## src/rtl/sevenseg_event_scheduler.sv

```systemverilog
// sevenseg_event_scheduler: round-robin L/C/R display scheduler with sticky overcurrent alarm; define OC_BLINK_EN to blink the alarm code
module sevenseg_event_scheduler #(
  parameter int HOLD_CYCLES = 50_000_000,
  parameter int CNT_W = 26
`ifdef OC_BLINK_EN
  , parameter int BLINK_CYCLES = 25_000_000
`endif
) (
  input  logic       clk,
  input  logic       rst,
  input  logic [3:0] req,
  input  logic       oc_clear,
  output logic [3:0] code,
  output logic       busy,
  output logic       alarm
);
  typedef enum logic [1:0] {IDLE, SHOW, ALARM} state_t;
  state_t state;
  logic [3:0] req_q, edg;
  logic oc_q, take;
  logic [2:0] pending, pr, clr;
  logic [1:0] ptr, p1, p2, sel;
  logic [CNT_W-1:0] hold;
`ifdef OC_BLINK_EN
  logic [CNT_W-1:0] blink;
`endif
  assign edg = req & ~req_q;
  // pr is pending re-indexed by pointer position: 0=L, 1=C, 2=R
  always_comb begin
    pr = {pending[0], pending[1], pending[2]};
    p1 = ptr == 2'd2 ? 2'd0 : ptr + 2'd1;
    p2 = p1 == 2'd2 ? 2'd0 : p1 + 2'd1;
    sel = pr[ptr] ? ptr : pr[p1] ? p1 : p2;
    take = |pending && !oc_q && (state == IDLE || (state == SHOW && hold == '0));
    clr = take ? 3'b100 >> sel : 3'b000;
  end
  always_ff @(posedge clk)
    if (rst) begin
      state <= IDLE;
      code <= '0;
      busy <= 1'b0;
      alarm <= 1'b0;
      req_q <= '0;
      oc_q <= 1'b0;
      pending <= '0;
      ptr <= '0;
      hold <= '0;
`ifdef OC_BLINK_EN
      blink <= '0;
`endif
    end else begin
      req_q <= req;
      oc_q <= edg[0];
      pending <= (pending & ~clr) | edg[3:1];
      if (take) begin
        state <= SHOW;
        code <= 4'b1000 >> sel;
        busy <= 1'b1;
        ptr <= sel == 2'd2 ? 2'd0 : sel + 2'd1;
        hold <= CNT_W'(HOLD_CYCLES - 1);
      end else if (oc_q && state != ALARM) begin
        state <= ALARM;
        code <= 4'b0001;
        busy <= 1'b1;
        alarm <= 1'b1;
        hold <= '0;
`ifdef OC_BLINK_EN
        blink <= CNT_W'(BLINK_CYCLES - 1);
`endif
      end else if (state == SHOW) begin
        if (hold == '0) begin
          state <= IDLE;
          code <= '0;
          busy <= 1'b0;
        end else hold <= hold - CNT_W'(1);
      end else if (state == ALARM) begin
        if (oc_clear && !req[0]) begin
          state <= IDLE;
          code <= '0;
          busy <= 1'b0;
          alarm <= 1'b0;
        end
`ifdef OC_BLINK_EN
        else if (blink == '0) begin
          blink <= CNT_W'(BLINK_CYCLES - 1);
          code <= code ^ 4'b0001;
        end else blink <= blink - CNT_W'(1);
`endif
      end
    end
endmodule

```

## config.mk

```make
export PLATFORM = asap7
export DESIGN_NAME = sevenseg_event_scheduler
export DESIGN_NICKNAME = d
export VERILOG_FILES = /design/src/rtl/sevenseg_event_scheduler.sv
export SDC_FILE = /design/constraint.sdc
export NUM_CORES = 1
export LEC_CHECK = 0
export BUFFER_PORTS_ARGS = -buffer_cell BUFx2_ASAP7_75t_R
export CAP_MARGIN = 20
export CORE_MARGIN = 2
export CORE_UTILIZATION = 41
export CORNER = WC
export CTS_CLUSTER_SIZE = 20
export DETAILED_ROUTE_END_ITERATION = 7
export PLACE_DENSITY = 0.61
export REMOVE_ABC_BUFFERS = 1
export SLEW_MARGIN = 20
export SYNTH_ARGS = -nofsm -noshare
export SYNTH_HDL_FRONTEND = slang
export SYNTH_SLANG_ARGS = --single-unit
```

## constraint.sdc

```tcl
# times in ps, capacitances in fF
create_clock -name clk -period 860 [get_ports clk]
set_input_delay 172 -clock clk [delete_from_list [all_inputs] [get_ports clk]]
set_output_delay 172 -clock clk [all_outputs]
set_load 1 [all_outputs]
```

Yosys cells after proc, flatten, opt, wreduce, memory -nomap -nowiden
Cells that the tools add are included.
{ "word_totals": {"reg_bits": 44, "inputBits": 7, "out_inout_bits": 6, "wordCells": 95} }
{ "classes": {"add_sub_neg": 4, "magnitude_cmp": 2, "eq_ne": 10, "shifts": 2, "mux": 34, "bitwise": 7, "n_reduce_logical": 25} }
{ "op_table": {"columns": ["operator", "count"], "rows": [
  ["26-bit 2-to-1 mux", 4],
  ["26-bit logical NOT", 1],
  ["26-bit by 1-bit subtractor with 26-bit output, second input constant", 1],
  ["4-bit 2-to-1 mux", 6],
  ["2-bit 2-to-1 mux", 10],
  ["1-bit 2-to-1 mux", 11],
  ["3-bit nonzero test", 3],
  ["2-bit == test, second input constant", 4],
  ["4-bit nonzero test", 2],
  ["2-bit by 1-bit adder with 2-bit output, second input constant", 3],
  ["2-bit by 3-bit < comparator with 1-bit output, second input constant", 2],
  ["3-bit AND reduction", 2],
  ["3-bit OR reduction", 2],
  ["1-bit logical AND", 5],
  ["4-bit bitwise AND", 1],
  ["1-bit binary-select mux with 2-bit select", 2],
  ["4-bit by 2-bit != test with 1-bit output, second input constant", 1],
  ["4-bit NOT", 1],
  ["2-bit AND reduction", 2],
  ["4-bit AND reduction", 1],
  ["2-bit nonzero test", 2],
  ["4-bit by 2-bit >> shifter with 4-bit output, first input constant", 1],
  ["3-bit bitwise AND", 1],
  ["3-bit 2-to-1 mux", 1],
  ["other kinds (13)", 15]
]} }

Longest topological paths before layout
Gate-level depths: netlist (run 1).
{ "depth": {"word_depth": 11, "ltp_mapped": 8} }

Worst setup path before layout (run 1)
Ideal clock, no wire load.
{ "synth_timing": {"kind": "flip-flop to flip-flop", "startpoint": "register hold[16]", "endpoint": "register hold[14]", "setup_ps": 28.3, "arrival_ps": 427.2, "required_time_ps": 831.7, "path_slack_ps": 404.4, "stages_incl_launch_ff": 8, "path_buffers": 1, "period_less_slack_ps": 455.6, "path_cell_list": "DFFHQNx1 -> AND5x2 -> AND4x2 -> AO21x2 -> AND2x6 -> BUFx3 -> AO21x1 -> OA21x2"} }
{ "synth_via": {"elab_chain_len": 6} }
{ "synth_lines": {"columns": ["item", "line_no", "source"], "rows": [
  ["start, declared", "23", "logic [CNT_W-1:0] hold;"],
  ["start signal, assigned", "60", "hold <= CNT_W'(HOLD_CYCLES - 1);"],
  ["start signal, assigned", "75", "end else hold <= hold - CNT_W'(1);"],
  ["26-bit logical NOT (*)", "34, 71", null],
  ["1-bit logical AND", "34", "take = |pending && !oc_q && (state == IDLE || (state == SHOW && hold == '0));"],
  ["1-bit logical OR", "34", null],
  ["1-bit logical AND", "34", null],
  ["3-bit by 2-bit != test with 1-bit output (no line) or 3-bit nonzero test (tied branches)", null, null],
  ["2-bit AND reduction (no line)", null, null]
]} }
Every way passes the cells marked *; elsewhere a longest branch is shown, timed or not.
A chain may end at the register's enable or synchronous reset.

Worst setup path in the final report (run 1)
{ "layout_timing": {"startpoint": "register hold[3]", "endpoint": "register hold[8]"} }
{ "layout_via": {"elab_chain_len": 5} }
{ "layout_lines": {"columns": ["item"], "rows": [
  ["parallel branches: the longest is 5 deep, another holds 26-bit by 1-bit subtractor with 26-bit output"]
]} }
Several ways; the timed one is not identified.

==> results of run 1 <==
[critical path: cells and delay by family, from the launching register on]
| kind | cells | cell delay (ps) |
|---|---|---|
| AO/OA/AOI/OAI | 1 | 63 |
| flip-flops | 1 | 113 |
| AND/OR/NAND/NOR | 5 | 350 |
[area by class of cell]
class                   instances  area [sq um]  share of cell area
multi-input cells             170          18.0               0.514
flip-flops and latches         44          12.8               0.366
well taps                      64          1.87              0.0532
repair buffers                 12         0.875              0.0249
inverters                      19         0.831              0.0237
clock buffers                   5         0.365              0.0104
clock inverters                 3         0.277             0.00790
[layer usage]
metal / wire, um / track usage
M7: 0 / 0
M6: 0 / 0
M5: 9 / 0.0105
M4: 42 / 0.0169
M3: 269 / 0.0807
M2: 247 / 0.101
[power groups by stage]
stage | combinational (mW) | sequential (mW) | clock (mW)
floorplan | 0.0479 | 0.0660 | 0
global placement | 0.0548 | 0.0670 | 0
detailed placement | 0.0550 | 0.0669 | 0
CTS | 0.0551 | 0.0650 | 0.0242
global route | 0.0579 | 0.0657 | 0.0259
finish | 0.0549 | 0.0651 | 0.0235
[path summary, 6_finish.rpt]
path                                from  endpoint  slack, ps  cells after the start
worst max-delay path             hold[3]   hold[8]        324                      6
worst min-delay path            req_q[0]      oc_q         74                      1
worst max register to register   hold[3]   hold[8]        324                      6
worst min register to register  req_q[0]      oc_q         74                      1
[logic make-up after synthesis]
| group | after synthesis | synth area share |
|---|---|---|
| AO/OA/AOI/OAI | 81 | 0.263 |
| AND/OR/NAND/NOR | 79 | 0.233 |
| flip-flops | 44 | 0.387 |
| buffers and inverters | 36 | 0.0690 |
| XOR/XNOR | 10 | 0.0484 |
[placed cells by master (no fill, tap or decap), types with 2 or more instances in the layout]
master,netlist,final
DFFHQNx1,44,44
BUFx2,8,17
OR2x2,2,2
INVx1,19,19
OR3x1,9,9
AND2x2,9,9
OA211x2,5,5
OAI21x1,3,3
INVx5,0,2
AND4x2,5,5
NOR2x1,15,15
AOI211x1,3,3
AND5x1,4,4
XNOR2x2,3,3
OA21x2,11,11
XOR2x2,7,7
AND4x1,6,6
NAND2x1,11,11
AND3x1,12,12
AO21x1,29,29
AO32x1,8,8
AOI21x1,19,19
[flip-flops by register name, summed over array words and instances (netlist names)]
| name | cells |
|---|---|
| ptr | 2 |
| alarm | 1 |
| hold | 26 |
| req_q | 4 |
| busy | 1 |
| oc_q | 1 |
| code | 4 |
| pending | 3 |
| state | 2 |
[metrics by stage]
stage                     power (mW)  worst slack, ps   util  std cells  instance area [sq um]
after floorplan                0.114              385      -        233                   31.7
after global placement         0.122              328  0.447        309                   34.4
after detailed placement       0.122              324  0.447        309                   34.4
after CTS                      0.144              321  0.456        317                   35.1
after global routing           0.150              298  0.456        317                   35.1
final                          0.143              324  0.456        317                   35.1
==> results.sh, run 1 <==
export IMPL_run_status="completed"
export IMPL_coreArea_sq_um=77.0
export IMPL_synth_distinct_cells=33
export IMPL_yosys_cell_count_top_type="DFFHQNx1"
export IMPL_wl_per_cell_um=1.79
export IMPL_switchingPower_mw=0.0518
export IMPL_place_congestion=0.547
export IMPL_port_buffers=12
export IMPL_synth_ff_type="DFFHQNx1"
export IMPL_antenna_left=0
export IMPL_die_area_sq_um=169
export IMPL_clock_sinks=44
export IMPL_yosysTopAreaCell="DFFHQNx1"
export IMPL_worst_pin_slew_ps=211
export IMPL_die_y_um=13.0
export IMPL_ys_seq_area_frac=0.387
export IMPL_critPathLaunchType="flip-flop"
export IMPL_fin_skew_ps=11.2
export IMPL_routed_via_count=2131
export IMPL_final_nets=259
export IMPL_hold_worst_slack_ps=73.6
export IMPL_grt_use_total=0.0430
export IMPL_syn_cell_area_sq_um=33.2
export IMPL_die_x_um=13.0
export IMPL_clkLatencyLatePin_ps=87
export IMPL_worstPathCellList="AND5x1 > AND4x2 > AO21x2 > AND2x6 > OR3x1 > NOR2x1"
export IMPL_ios=13
export IMPL_hold_buffers=0
export IMPL_drt_wl_total_um=568
export IMPL_dp_final_hpwl_um=396
export IMPL_initial_core_util=0.431
export IMPL_setup_viol=0
export IMPL_cp_arrival_ps=618
export IMPL_grt_ovfl_total=0
export IMPL_row_count=32
export IMPL_combinationalPowerShare=0.383
export IMPL_htreeDepth=2
export IMPL_yosys_area_top_type_share=0.387
export IMPL_fill_cells=412
export IMPL_viasPerCell=6.72
export IMPL_ys_ff_latch=44
export IMPL_cts_setup_buffers=0
export IMPL_rsz0062_at_grt="false"
export IMPL_synth_area_leaders="DFFHQNx1, AO21x1, AOI21x1"
export IMPL_initialDrtViolationCount=62
export IMPL_drive_above_1_share=0.265
export IMPL_avgSynthCellArea_sq_um=0.133
export IMPL_cts_tree="built"
export IMPL_grt_first_pass_wirelength_um=949
export IMPL_cts_buffers=5
export IMPL_post_cts_resized=0
export IMPL_finalSetupTns_ps=0
export IMPL_p_per_area_nw_per_um2=4090
export IMPL_crit_path_top_delay_cell="DFFHQNx1"
export IMPL_crit_type="reg2reg"
export IMPL_fin_crit_ps=536
export IMPL_hold_path_class="reg2reg"
export IMPL_switching_share=0.361
export IMPL_p_leak_nw=377
export IMPL_async_reset_ff_frac=0
export IMPL_p_clk_frac=0.164
export IMPL_grt_max_degree=23
export IMPL_min_period_over_period=0.623
export IMPL_maxCapViolations=0
export IMPL_yosysWarningCount=1
export IMPL_cts_max_path_buffers=2
export IMPL_fmax_mhz=1860
export IMPL_drv_slew=0
export IMPL_max_slew_margin_rel=0.339
export IMPL_seq_power_share=0.453
export IMPL_cp_required_ps=942
export IMPL_synthToLayoutAreaGrowth_pct=5.80
export IMPL_dr_pass1_iters=4
export IMPL_cp_max_fo=17
export IMPL_cpPeakStageDelay_ps=113
export IMPL_cp_end_kind="flip-flop"
export IMPL_p_int_mw=0.0913
export IMPL_vdd_ir_drop_worst_uv=901
export IMPL_drc=0
export IMPL_synth_common_cells="DFFHQNx1, AO21x1, AOI21x1, INVx1, NOR2x1"
export IMPL_grt_pass1_vias=2050
export IMPL_synth_cells=250
export IMPL_hold_viol=0
export IMPL_num_antenna_cells=0
export IMPL_clock_root_buffer="BUFx2"
export IMPL_clkTransAtPathRegs_ps=73
Power figures use the tool's default switching activity.
==> inputs of run 2 (changes only) <==
Clock period 860 ps to 530 ps, I/O delays scaled along.
==> run 2 against run 1 <==
  * Via count is 4.8% higher
  * Non-clock buffer count is 13 higher
  * Count of clock-buffer cells in the layout is 1 higher
  * First-iteration DRC count is 34% lower
  * Worst setup slack worse by 300 ps
==> results.sh, run 2 (synthesis results as in run 1) <==
export IMPL_run_status="completed"
export IMPL_dp_cells=322
export IMPL_setup_worst_path_start="hold[9]"
export IMPL_hold_viol=0
export IMPL_cpPeakStageDelay_ps=106
export IMPL_setup_viol=0
export IMPL_clock_root_buffer="BUFx2"
export IMPL_htreeDepth=2
export IMPL_vdd_ir_drop_worst_uv=1670
export IMPL_timing_final_ws_setup_ps=23.7
export IMPL_post_cts_resized=0
export IMPL_place_congestion=0.541
export IMPL_clkTransAtPathRegs_ps=73
export IMPL_cts_setup_buffers=0
export IMPL_reg2regPathDepth=6
export IMPL_busiest_layer="M2"
export IMPL_cts_max_path_buffers=2
export IMPL_layout_cells_most_common="DFFHQNx1"
export IMPL_cp_end_kind="flip-flop"
export IMPL_clkLatencyLatePin_ps=87
export IMPL_hold_path_class="in2reg"
export IMPL_fin_crit_ps=506
export IMPL_hold_worst_slack_ps=34.2
export IMPL_synthToLayoutAreaGrowth_pct=9.94
export IMPL_crit_type="reg2reg"
export IMPL_clock_sinks=44
export IMPL_fill_cells=399
export IMPL_p_per_area_nw_per_um2=6910
export IMPL_pre_cts_ws_ps=32.6
export IMPL_stdcell_count=330
export IMPL_die_y_um=13.0
export IMPL_cp_max_fo=17
export IMPL_grtUsagem2=0.103
export IMPL_critPathLaunchType="flip-flop"
export IMPL_grt_ovfl_total=0
export IMPL_top_regs="hold (26), code (4), req_q (4)"
export IMPL_cp_arrival_ps=590
export IMPL_drive_above_1_share=0.301
export IMPL_utilization=0.473
export IMPL_drv_slew=0
export IMPL_final_nets=272
export IMPL_use_m3=0.0852
export IMPL_crit_path_top_delay_cell="DFFHQNx1"
export IMPL_rsz0062_at_grt="false"
export IMPL_worstPathCellList="AND4x1 > AND4x2 > AO21x2 > AND2x6 > OR3x1 > NOR2x1"
export IMPL_mostFrequentLayoutCells="DFFHQNx1, AO21x1, BUFx2"
export IMPL_grt_max_degree=20
export IMPL_num_antenna_cells=0
export IMPL_grt_use_total=0.0441
export IMPL_port_buffers=12
export IMPL_stdcell_area_sq_um=36.5
export IMPL_rr_startpoint="hold[9]"
export IMPL_viasPerCell=6.77
export IMPL_grt_first_pass_wirelength_um=968
export IMPL_hold_depth=2
export IMPL_largest_register_ffs=26
export IMPL_drc=0
export IMPL_max_slew_margin_rel=0.380
export IMPL_hold_start="req[0]"
export IMPL_finalSetupTns_ps=0
export IMPL_dr_pass1_iters=3
export IMPL_top_register="hold"
export IMPL_m4_usage=0.0164
export IMPL_postPlaceCellArea_sq_um=35.5
export IMPL_fin_skew_ps=11.1
export IMPL_min_period_over_period=0.955
export IMPL_ios=13
export IMPL_grt_pass1_vias=2051
export IMPL_initialDrtViolationCount=41
export IMPL_p_leak_nw=403
export IMPL_initial_core_util=0.431
export IMPL_die_area_sq_um=169
export IMPL_dp_final_hpwl_um=421
export IMPL_fmax_mhz=1970
export IMPL_hold_buffers=0
export IMPL_row_count=32
export IMPL_cts_tree="built"
export IMPL_finalPower_mw=0.252
export IMPL_worst_pin_slew_ps=198
export IMPL_drt_wl_total_um=600
export IMPL_crit_family="simple AND/OR/NAND/NOR gates"
export IMPL_path_depth=6
export IMPL_cts_buffers=5
export IMPL_routed_via_count=2234
export IMPL_die_x_um=13.0
export IMPL_path_buf_inv=0
export IMPL_wl_per_cell_um=1.82
export IMPL_cp_required_ps=614
export IMPL_antenna_left=0
export IMPL_maxCapViolations=0
export IMPL_coreArea_sq_um=77.0
[run 2: cell types whose count changed in the layout (fill, tap and decap cells not counted)]
cell,before,now
INVx6,0,1
BUFx24,0,1
BUFx6f,0,1
BUFx2,17,29
INVx5,2,0
[run 2: report_power, final]
part / internal [mW] / switching (mW)
registers: 0.0948 / 0.00913
clock network: 0.0244 / 0.0279
logic: 0.0462 / 0.0491
total: 0.165 / 0.0861
[run 2: final cells by class]
| type | instances | area (sq um) | area share |
|---|---|---|---|
| multi-input combinational | 170 | 18.0 | 0.495 |
| sequential | 44 | 12.8 | 0.352 |
| timing repair buffer | 25 | 1.90 | 0.0520 |
| tap | 64 | 1.87 | 0.0512 |
| inverter | 19 | 0.831 | 0.0228 |
| clock buffer | 6 | 0.802 | 0.0220 |
| clock inverter | 2 | 0.190 | 0.00520 |
[run 2: path summary, 6_finish.rpt]
check	endpoint	slack [ps]
worst min register to register	oc_q	75
worst max-delay path	hold[16]	24
worst max register to register	hold[16]	24
worst min-delay path	oc_q	34
[run 2: routing by layer]
layer  up-vias  wire length, um
M1         914                -
M2        1239              267
M3          71              288
M4          10               35
M5           0                9
M6           0                0
M7           -                0
